## src/rtl/hazard_forward_unit_p.sv

```systemverilog
// ID-side hazard unit: per-port EXE/MEM operand forwarding, load-use stall held
// across a variable-latency data memory, branch bubble insertion, stall statistics.
module hazard_forward_unit_p #(
  parameter int unsigned DATA_W     = 32,
  parameter int unsigned ADDR_W     = 5,
  parameter int unsigned NUM_RD     = 3,
  parameter int unsigned BR_BUBBLES = 1,
  parameter int unsigned CNT_W      = 16
) (
  input  logic                     clk,
  input  logic                     rst,
  input  logic                     id_valid,
  input  logic [NUM_RD-1:0]        id_rd_en,
  input  logic [NUM_RD*ADDR_W-1:0] id_rd_addr,
  input  logic [NUM_RD*DATA_W-1:0] id_rd_data,
  input  logic                     id_is_branch,
  input  logic                     exe_wr_en,
  input  logic [ADDR_W-1:0]        exe_wr_addr,
  input  logic                     exe_is_load,
  input  logic [DATA_W-1:0]        exe_data,
  input  logic                     mem_wr_en,
  input  logic [ADDR_W-1:0]        mem_wr_addr,
  input  logic                     mem_is_load,
  input  logic                     mem_load_done,
  input  logic [DATA_W-1:0]        mem_alu_data,
  input  logic [DATA_W-1:0]        mem_load_data,
  input  logic                     stat_clr,
  output logic [NUM_RD*DATA_W-1:0] fwd_data,
  output logic                     stall_pc,
  output logic                     stall_if_id,
  output logic                     flush_id_exe,
  output logic [CNT_W-1:0]         stall_cnt
);

  localparam int unsigned BR_W = 4;

  typedef enum logic [1:0] {RUN, LD_WAIT, BR_HOLD} state_t;

  state_t            state;
  logic [BR_W-1:0]   br_cnt;
  logic [NUM_RD-1:0] exe_dep;
  logic              load_use;
  logic              stall;
  logic              flush;

  // Per-port forwarding mux: EXE (non-load) beats MEM beats register file.
  for (genvar g = 0; g < NUM_RD; g++) begin : g_fwd
    logic [ADDR_W-1:0] addr;
    logic [DATA_W-1:0] rf_data;
    logic [DATA_W-1:0] sel;

    assign addr       = id_rd_addr[g*ADDR_W +: ADDR_W];
    assign rf_data    = id_rd_data[g*DATA_W +: DATA_W];
    assign exe_dep[g] = id_rd_en[g] & (addr == exe_wr_addr);

    always_comb begin
      sel = rf_data;
      if (id_rd_en[g]) begin
        if (exe_wr_en && !exe_is_load && (addr == exe_wr_addr)) begin
          sel = exe_data;
        end else if (mem_wr_en && (addr == mem_wr_addr)) begin
          sel = mem_is_load ? mem_load_data : mem_alu_data;
        end
      end
    end

    assign fwd_data[g*DATA_W +: DATA_W] = sel;
  end

  assign load_use = id_valid & exe_is_load & exe_wr_en & (|exe_dep);

  // Stall controls respond in the detection cycle and are held low during reset.
  always_comb begin
    stall = 1'b0;
    flush = 1'b0;
    if (rst) begin
      case (state)
        RUN: begin
          if (load_use) begin
            stall = 1'b1;
            flush = 1'b1;
          end else if (id_valid && id_is_branch) begin
            stall = 1'b1;
          end
        end
        LD_WAIT: begin
          stall = ~mem_load_done;
          flush = ~mem_load_done;
        end
        BR_HOLD: stall = 1'b1;
        default: begin
          stall = 1'b0;
          flush = 1'b0;
        end
      endcase
    end
  end

  assign stall_pc     = stall;
  assign stall_if_id  = stall;
  assign flush_id_exe = flush;

  // Sequencer and saturating stall-cycle counter.
  always_ff @(posedge clk or negedge rst) begin
    if (!rst) begin
      state     <= RUN;
      br_cnt    <= '0;
      stall_cnt <= '0;
    end else begin
      if (stat_clr) begin
        stall_cnt <= '0;
      end else if (stall && (stall_cnt != {CNT_W{1'b1}})) begin
        stall_cnt <= stall_cnt + CNT_W'(1);
      end

      case (state)
        RUN: begin
          if (load_use) begin
            state <= LD_WAIT;
          end else if (id_valid && id_is_branch && (BR_BUBBLES > 1)) begin
            state  <= BR_HOLD;
            br_cnt <= BR_W'(BR_BUBBLES - 1);
          end
        end
        LD_WAIT: begin
          if (mem_load_done) begin
            state <= RUN;
          end
        end
        BR_HOLD: begin
          br_cnt <= br_cnt - BR_W'(1);
          if (br_cnt == BR_W'(1)) begin
            state <= RUN;
          end
        end
        default: state <= RUN;
      endcase
    end
  end

endmodule
```

## config.mk

```make
export PLATFORM = ihp-sg13g2
export DESIGN_NAME = hazard_forward_unit_p
export DESIGN_NICKNAME = d
export VERILOG_FILES = /design/src/rtl/hazard_forward_unit_p.sv
export SDC_FILE = /design/constraint.sdc
export NUM_CORES = 1
export LEC_CHECK = 0
export BUFFER_PORTS_ARGS = -buffer_cell sg13g2_buf_4
export CAP_MARGIN = 20
export CORE_ASPECT_RATIO = 0.6
export CORE_MARGIN = 20
export CORE_UTILIZATION = 44
export DETAILED_ROUTE_END_ITERATION = 7
export PLACE_DENSITY = 0.84
export SYNTH_ARGS = -nofsm -noshare
export SYNTH_HDL_FRONTEND = slang
export SYNTH_SLANG_ARGS = --single-unit
```

## constraint.sdc

```tcl
create_clock -name clk -period 3 [get_ports clk]
set_input_delay 0.3 -clock clk [delete_from_list [all_inputs] [get_ports clk]]
set_output_delay 0.3 -clock clk [all_outputs]
set_load 0.03 [all_outputs]
```

# Word-level counts from Yosys, hierarchy flattened
# Cells that the tools add are included.
dict set report classes {
  add_sub_neg 2
  eq_ne 13
  muxes 23
  n_bitwise 7
  reduce_logical 14
}
# operator count
set op_table {}
lappend op_table {{2-to-1 mux 32 bit} 10}
lappend op_table {{2-to-1 mux 16 bit} 2}
lappend op_table {{== test 5 bit} 6}
lappend op_table {{adder 16 x 1 -> 16 bit (second input constant)} 1}
lappend op_table {{!= test 16 bit (second input constant)} 1}
lappend op_table {{logical AND 1 bit} 9}
lappend op_table {{AND 1 bit} 6}
lappend op_table {{2-to-1 mux 2 bit} 3}
lappend op_table {{!= test 2 bit (second input constant)} 3}
lappend op_table {{one-hot mux 2 bit (3 select lines)} 1}
lappend op_table {{2-to-1 mux 1 bit} 5}
lappend op_table {{== test 4 x 1 -> 1 bit (second input constant)} 1}
lappend op_table {{subtractor 4 x 1 -> 4 bit (second input constant)} 1}
lappend op_table {{one-hot mux 1 bit (3 select lines)} 1}
lappend op_table {{AND reduction 3 bit} 1}
lappend op_table {{OR reduction 3 bit} 1}
lappend op_table {{== test 2 x 1 -> 1 bit (second input constant)} 1}
lappend op_table {{== test 2 bit (second input constant)} 1}
lappend op_table {{zero test 2 bit} 1}
lappend op_table {{one-hot mux 1 bit (2 select lines)} 1}
lappend op_table {{nonzero test 2 bit} 1}
lappend op_table {{zero test 1 bit} 1}
lappend op_table {{inverter 1 bit} 1}
dict set report word_totals {
  ff_bits 22
  input_bits 230
  output_inout_bits 115
  elab_cells 62
}

# Depth between registers and ports, before layout
# Gate-level depths: netlist of run 1.
dict set report logic_depth {
  word_depth 10
  ltp_mapped 9
  mapped_depth_nobuf 6
}

# Worst setup path after synthesis of run 1
# Ideal clock, no wire load.
dict set report synth_timing {
  path_type {input to output}
  startpoint {in id_rd_addr[3]}
  endpoint {out fwd_data[10]}
  arrival_ns 1.257
  required_time_ns 2.700
  path_slack_ns 1.443
  cell_stages 7
  path_buffers 2
  cell_sequence {xor2_1 > nor4_1 > nand3_1 > a21o_1 > buf_2 > buf_2 > o21ai_1}
}
dict set report synth_via {
  elab_chain_len 5
  elab_cells_between_ends 7
  cone_classes {eq/ne (2); mux (3); reduce/logical (2)}
}
# item line
set synth_lines {}
lappend synth_lines {{start: declaration} 14} ;# input logic [NUM_RD*ADDR_W-1:0] id_rd_addr,
lappend synth_lines {{== test 5 bit} 61} ;# end else if (mem_wr_en && (addr == mem_wr_addr)) begin
lappend synth_lines {{logical AND 1 bit} 61}
lappend synth_lines {{2-to-1 mux 32 bit} 61}
lappend synth_lines {{2-to-1 mux 32 bit (*)} 59} ;# if (exe_wr_en && !exe_is_load && (addr == exe_wr_addr)) begin
lappend synth_lines {{2-to-1 mux 32 bit (*)} 58} ;# if (id_rd_en[g]) begin
lappend synth_lines {{end: declaration} 28} ;# output logic [NUM_RD*DATA_W-1:0] fwd_data,
# Mark *: on every way between the ends. The rest lies on a longest branch, timed or not.

# Worst setup path after layout of run 1
dict set report layout_timing {
  startpoint {in exe_wr_addr[4]}
  endpoint {out fwd_data[88]}
}
dict set report layout_via {
  elab_chain_len 4
}
# item line
set layout_lines {}
lappend layout_lines {{start: declaration} 18} ;# input logic [ADDR_W-1:0] exe_wr_addr,
lappend layout_lines {{== test 5 bit} 59}
lappend layout_lines {{logical AND 1 bit} 59}
lappend layout_lines {{2-to-1 mux 32 bit} 59}
lappend layout_lines {{2-to-1 mux 32 bit} 58}
# No other way between the ends.

==> flow_summary_export.csv, run 1 <==
group,metric,value,unit
layout,instances_no_fill,1003,
synth,ys_warn_count,1,
synth,yosys.area.top_type,"o21ai_1",
worst_setup_path,critPathMaxFanout,8,
worst_setup_path,r2r_end,"stall_cnt[7]",
power_and_ir_drop,power_leakage,0.293,uW
worst_setup_path,crit_chain,"buf_4 -> xor2_1 -> nor3_2 -> nand3_1 -> buf_1 -> buf_1 -> buf_1 -> buf_1 -> nand2b_1 -> o21ai_1 -> o21ai_1 -> buf_4",
drt,vias,6026,
clocking,cts_buffers,5,
sta,finalCritPeriodShare,75.2,%
worst_setup_path,cp_slowest_cell,"nand3_1",
synth,synth_seq_cells,17,
sta,drv_fanout,0,
power_and_ir_drop,power_density,91.1,nW/um^2
worst_setup_path,path_delay_family,"buffers and inverters",
layout,antennaDiodeCount,0,
place,place.gp.congestion,0.674,
drt,drt-pass1-iter-count,4,
grt,track_usage,14.8,%
synth,ys_top_cells_by_count,"o21ai_1, nand2_1, nand2b_1",
worst_setup_path,r2r-start,"stall_cnt[0]",
min_path,min_from,"stall_cnt[15]",
floorplan,io_pins,345,
layout,area.growth.synth_to_final,75.8,%
drt,drt_wl_total,31800,microns
layout,drive_gt1_share,35.6,%
worst_setup_path,path_class,"primary input to output port",
power_and_ir_drop,ir_drop,0.00122,V
synth,synth_cells,633,
sta,worst_pin_slew,445,ps
sta,rsz0062_at_grt,"no",
clocking,clk_latency,140,ps
floorplan,die_w,201,microns
outcome,status,"complete, no violations",
worst_setup_path,critPathBufInv,6,
grt,grt_pass1_vias,5711,
synth,synth_area_per_cell,10.8,sq um
sta,fmax,0.443,GHz
clocking,cts-hold-fix-buffers,0,
drt,vias_per_cell,6.01,
sta,finalHoldViolations,0,
floorplan,die_height,136,microns
layout,layout.nets,1232,
flow_run,cap_violations,0,
clocking,cts_tree,"built",
worst_setup_path,worstRegToRegCells,7,
synth,synth.most_common_cell,"o21ai_1",
clocking,htree_num_levels,2,
min_path,min_path_type,"flop to flop",
drt,wire_per_inst,31.7,microns
worst_setup_path,crit_path_frequent_cell,"buf_1",
clocking,cts_num_sinks,17,
synth,synth_fp_nets,863,
worst_setup_path,crit_start,"exe_wr_addr[4]",
grt,antenna_found_initial,0,
sta,setup-tns-final,0,ps
worst_setup_path,slowest_delay,200,ps
grt,grt_max_degree,9,
drt,route.detailed.drc,0,
worst_setup_path,end_kind,"output port",
synth,yosys-top-cells-area,"o21ai_1, nand2b_1, dfrbpq_1, nand2_1, mux2_1",
grt,grt_pass1_wl,44400,microns
drt,drtAntennaViolNets,0,
floorplan,dieArea,27400,sq um
min_path,hold-path-endpoint,"stall_cnt[15]",
synth,ys_seq_area_share,12.2,%
place,hpwlAfterDp,28600,microns
drt,drtIter0Drc,423,
floorplan,start_util,46.9,%
synth,synthFlopType,"dfrbpq_1",
floorplan,core-area,14500,sq um
grt,gr-total-overflow,0,
place,portBuffers,344,
clocking,clock_path_buffers,2,
synth,synth_cell_types,29,
floorplan,taps,0,
clocking,cts-resized-gates,0,
clocking,cts_root_buf,"buf_8",
clocking,clk_pin_slew,20,ps
floorplan,rows,24,
worst_setup_path,worst_setup_path_start_kind,"primary input",
min_path,whs_path_depth,2,
worst_setup_path,rrSetupSlack,1360,ps
layout,num-fill-cells,617,
synth,syn_area,6810,sq um
sta,fin_skew,1.98,ps
sta,setup_viol,0,
synth,synth.top_cell.area_share,26.4,%
worst_setup_path,critPathArrivalTime,1960,ps
worst_setup_path,critPathRequiredTime,2700,ps
sta,fin_crit,2260,ps
place,dp_cells,995,
sta,maxSlewHeadroom,82.3,%
sta,slew_viol_final,0,
clocking,cts_setup_buffers,0,
state kept, by name, summed over array words and instances, names as in the netlist:
| register | cells |
|---|---|
| stall_cnt | 16 |
| state | 1 |
cell type report:
class	instances	area [sq um]	share of cell area, %
timing repair buffer	415	5510	46.0
sequential	17	833	6.95
clock buffer	5	118	0.985
multi-input combinational	552	5440	45.4
clock inverter	3	16.3	0.136
inverter	11	59.9	0.500
kinds of logic (layout without fill, tap and decap cells):
logic type	count (synthesis)	in the layout	share of synthesized area, %
xor+xnor	31	31	6.60
flops	17	17	12.2
simple gates	263	263	33.3
compound gates	221	221	30.1
buf+inv	64	434	7.91
mux	37	37	9.85
power by group:
part,total [uW],internal [uW],switching (uW)
clock,193,126,67.1
combinational,590,312,278
sequential,308,308,0.385
total,1090,745,345
routing by layer:
layer	part of all wire, %	vias to the layer above	routed length (microns)	GRT usage [%]
Metal1	-	2905	-	-
Metal2	47	2863	15000	36.3
Metal3	47	258	15000	23.9
Metal4	5.5	0	1740	0.521
Metal5	0	-	0	0
placed cells by master (no fill, tap or decap), types with 14 or more instances in the layout:
master / instances
buf_4: 344
mux2_1: 37
nand2_1: 103
inv_1: 14
nand3_1: 15
dfrbpq_1: 17
nand2b_1: 98
xor2_1: 27
buf_1: 71
o21ai_1: 198
per-stage QoR:
| step | utilization, % | hold slack [ps] | power (uW) | setup WS [ps] | instance area [sq um] |
|---|---|---|---|---|---|
| after floorplan | - | 341 | 566 | 1440 | 6810 |
| after global placement | 81.4 | 290 | 878 | 882 | 11800 |
| after detailed placement | 81.4 | 305 | 891 | 780 | 11800 |
| after CTS | 82.4 | 316 | 1090 | 773 | 12000 |
| after global routing | 82.4 | 321 | 1130 | 646 | 12000 |
| final | 82.4 | 317 | 1090 | 744 | 12000 |
worst register-to-register path, delay by kind of cell (launching register included):
family	cells	stage delay (ps)
simple gates	4	510
compound gates	1	370
buf+inv	1	260
flops	1	220
mux	1	150
worst max path at each step:
| stage | endpoint | cells past startpoint |
|---|---|---|
| after detailed placement | fwd_data[22] | 10 |
| after CTS | fwd_data[22] | 10 |
| after global placement | fwd_data[22] | 10 |
| final | fwd_data[88] | 12 |
| after global routing | fwd_data[21] | 10 |
| after floorplan | fwd_data[10] | 7 |
Power figures use the tool's default switching activity.
==> run 2: changes to the inputs <==
==> constraint.sdc (replaced) <==
create_clock -name clk -period 2.3 [get_ports clk]
set_input_delay 0.23 -clock clk [delete_from_list [all_inputs] [get_ports clk]]
set_output_delay 0.23 -clock clk [all_outputs]
set_load 0.03 [all_outputs]
==> run 2 against run 1 <==
Compared with the run above: global-route usage is 0.19 points higher; first-iteration DRC count grew 14%; wire length rose by 0.81%; hold slack worse by 63 ps; worst setup slack got worse by 470 ps; total power up 32%; sequential share of layout area barely moved; critical path type unchanged.
==> flow_summary_export.csv, run 2 (synthesized netlist as in run 1, its figures left out) <==
group,metric,value,unit
outcome,status,"complete, no violations",
clocking,cts_num_sinks,17,
layout,final_cell_mix,"buf_4, o21ai_1, nand2_1",
drt,vias_per_cell,5.85,
layout,layout.nets,1234,
place,place_worst_setup_slack,320,ps
layout,top_register,"stall_cnt",
clocking,clk_latency,140,ps
sta,slew_viol_final,0,
worst_setup_path,crit_path_frequent_cell,"buf_1",
sta,fin_crit,2020,ps
floorplan,io_pins,345,
worst_setup_path,crit_chain,"buf_4 -> xor2_1 -> nor3_2 -> nand3_1 -> buf_1 -> buf_1 -> buf_1 -> nand2b_1 -> o21ai_1 -> o21ai_1 -> buf_4",
sta,drv_fanout,0,
clocking,clk_pin_slew,30,ps
floorplan,start_util,46.9,%
floorplan,die_height,136,microns
sta,rsz0062_at_grt,"no",
clocking,cts_root_buf,"buf_8",
clocking,htree_num_levels,2,
worst_setup_path,critPathMaxFanout,8,
clocking,cts_setup_buffers,0,
sta,setup_viol,0,
sta,fmax,0.494,GHz
power_and_ir_drop,p_sw_share,32.4,%
drt,wl_metal4,1820,microns
grt,track_usage,15.0,%
place,dp_cells,997,
clocking,cts-resized-gates,0,
worst_setup_path,critPathArrivalTime,1790,ps
worst_setup_path,r2r-start,"stall_cnt[0]",
power_and_ir_drop,p_clk_share,18.5,%
drt,route.detailed.drc,0,
min_path,min_from,"stat_clr",
worst_setup_path,end_kind,"output port",
power_and_ir_drop,power_leakage,0.292,uW
worst_setup_path,critPathRequiredTime,2070,ps
place,portBuffers,344,
worst_setup_path,critPathBufInv,5,
grt,grt_max_degree,9,
drt,drt-pass1-iter-count,5,
layout,instances_no_fill,1005,
worst_setup_path,path_delay_family,"buffers and inverters",
layout,final_common_cell,"buf_4",
power_and_ir_drop,ir_drop,0.00232,V
floorplan,die_w,201,microns
power_and_ir_drop,total_power,1440,uW
place,place.gp.congestion,0.676,
drt,drtIter0Drc,484,
grt,grt_pass1_vias,5664,
grt,antenna_found_initial,0,
drt,drtAntennaViolNets,0,
layout,reg_top3,"stall_cnt (16), state (1)",
floorplan,taps,0,
power_and_ir_drop,internal_power,972,uW
flow_run,cap_violations,0,
power_and_ir_drop,power_density,120,nW/um^2
layout,area.growth.synth_to_final,76.0,%
clocking,cts-hold-fix-buffers,0,
drt,wire_per_inst,31.9,microns
grt,grt_pass1_wl,44600,microns
sta,worst_slack,275,ps
floorplan,dieArea,27400,sq um
layout,drive_gt1_share,35.7,%
sta,setup-tns-final,0,ps
place,hpwlAfterDp,28900,microns
worst_setup_path,cp_slowest_cell,"nand3_1",
min_path,min_path_type,"primary input to flop",
worst_setup_path,path_class,"primary input to output port",
power_and_ir_drop,p_sw,465,uW
layout,antennaDiodeCount,0,
power_and_ir_drop,seq_power_share,27.9,%
worst_setup_path,worstRegToRegCells,7,
drt,topRoutingLayerUsed,"Metal5",
worst_setup_path,worst_setup_path_start_kind,"primary input",
power_and_ir_drop,power_frac_comb,53.6,%
drt,vias,5879,
min_path,whs_path_depth,2,
floorplan,rows,24,
clocking,cts_tree,"built",
sta,worst_pin_slew,430,ps
layout,largest_reg_flops,16,
drt,drt_wl_total,32000,microns
worst_setup_path,r2r_end,"stall_cnt[7]",
grt,gr-total-overflow,0,
sta,maxSlewHeadroom,82.9,%
min_path,hold-path-endpoint,"stall_cnt[3]",
sta,finalCritPeriodShare,88.0,%
clocking,cts_buffers,5,
worst_setup_path,slowest_delay,260,ps
floorplan,core-area,14500,sq um
drt,wl_metal3,15300,microns
sta,fin_skew,5.24,ps
drt,wl_metal2,14900,microns
worst_setup_path,rrSetupSlack,690,ps
sta,finalHoldViolations,0,
clocking,clock_path_buffers,2,
-- run 2: cell types whose count changed in the layout (fill, tap and decap cells not counted) --
| cell | change |
|---|---|
| buf_2 | +2 |
-- run 2: worst max path at each step --
stage | to | startpoint | depth (start not counted) | slack, ps
5_1_grt | fwd_data[86] | exe_wr_addr[4] | 9 | 170
3_5_place_dp | fwd_data[18] | exe_wr_addr[2] | 11 | 320
2_1_floorplan | fwd_data[10] | id_rd_addr[3] | 7 | 880
4_1_cts | fwd_data[18] | exe_wr_addr[2] | 11 | 310
6_report | fwd_data[18] | exe_wr_addr[2] | 11 | 280
3_3_place_gp | fwd_data[86] | exe_wr_addr[4] | 9 | 400
-- run 2: layout make-up --
| cell class | instances | area, sq um |
|---|---|---|
| multi-input combinational | 552 | 5440 |
| inverter | 11 | 59.9 |
| clock inverter | 3 | 16.3 |
| sequential | 17 | 833 |
| fill | 626 | 2550 |
| timing repair buffer | 417 | 5530 |
| clock buffer | 5 | 118 |
-- run 2: stage by stage --
stage	instance area [sq um]	hold slack, ps	util (%)
finish	12000	254	82.5
floorplan	6810	327	-
global placement	11900	295	81.6
CTS	12000	243	82.5
detailed placement	11900	329	81.6
global route	12000	244	82.5
-- run 2: per-layer routing --
layer / vias up / GRT usage [%]
Metal5: - / 0
Metal4: 3 / 0.824
Metal3: 263 / 25.1
Metal2: 2705 / 35.3
Metal1: 2908 / -
-- run 2: power groups by stage --
stage               registers, uW  logic [uW]  clock network (uW)
floorplan                     405         332                   0
finish                        401         770                 266
global route                  401         813                 278
CTS                           401         762                 267
global placement              405         739                   0
detailed placement            405         759                   0
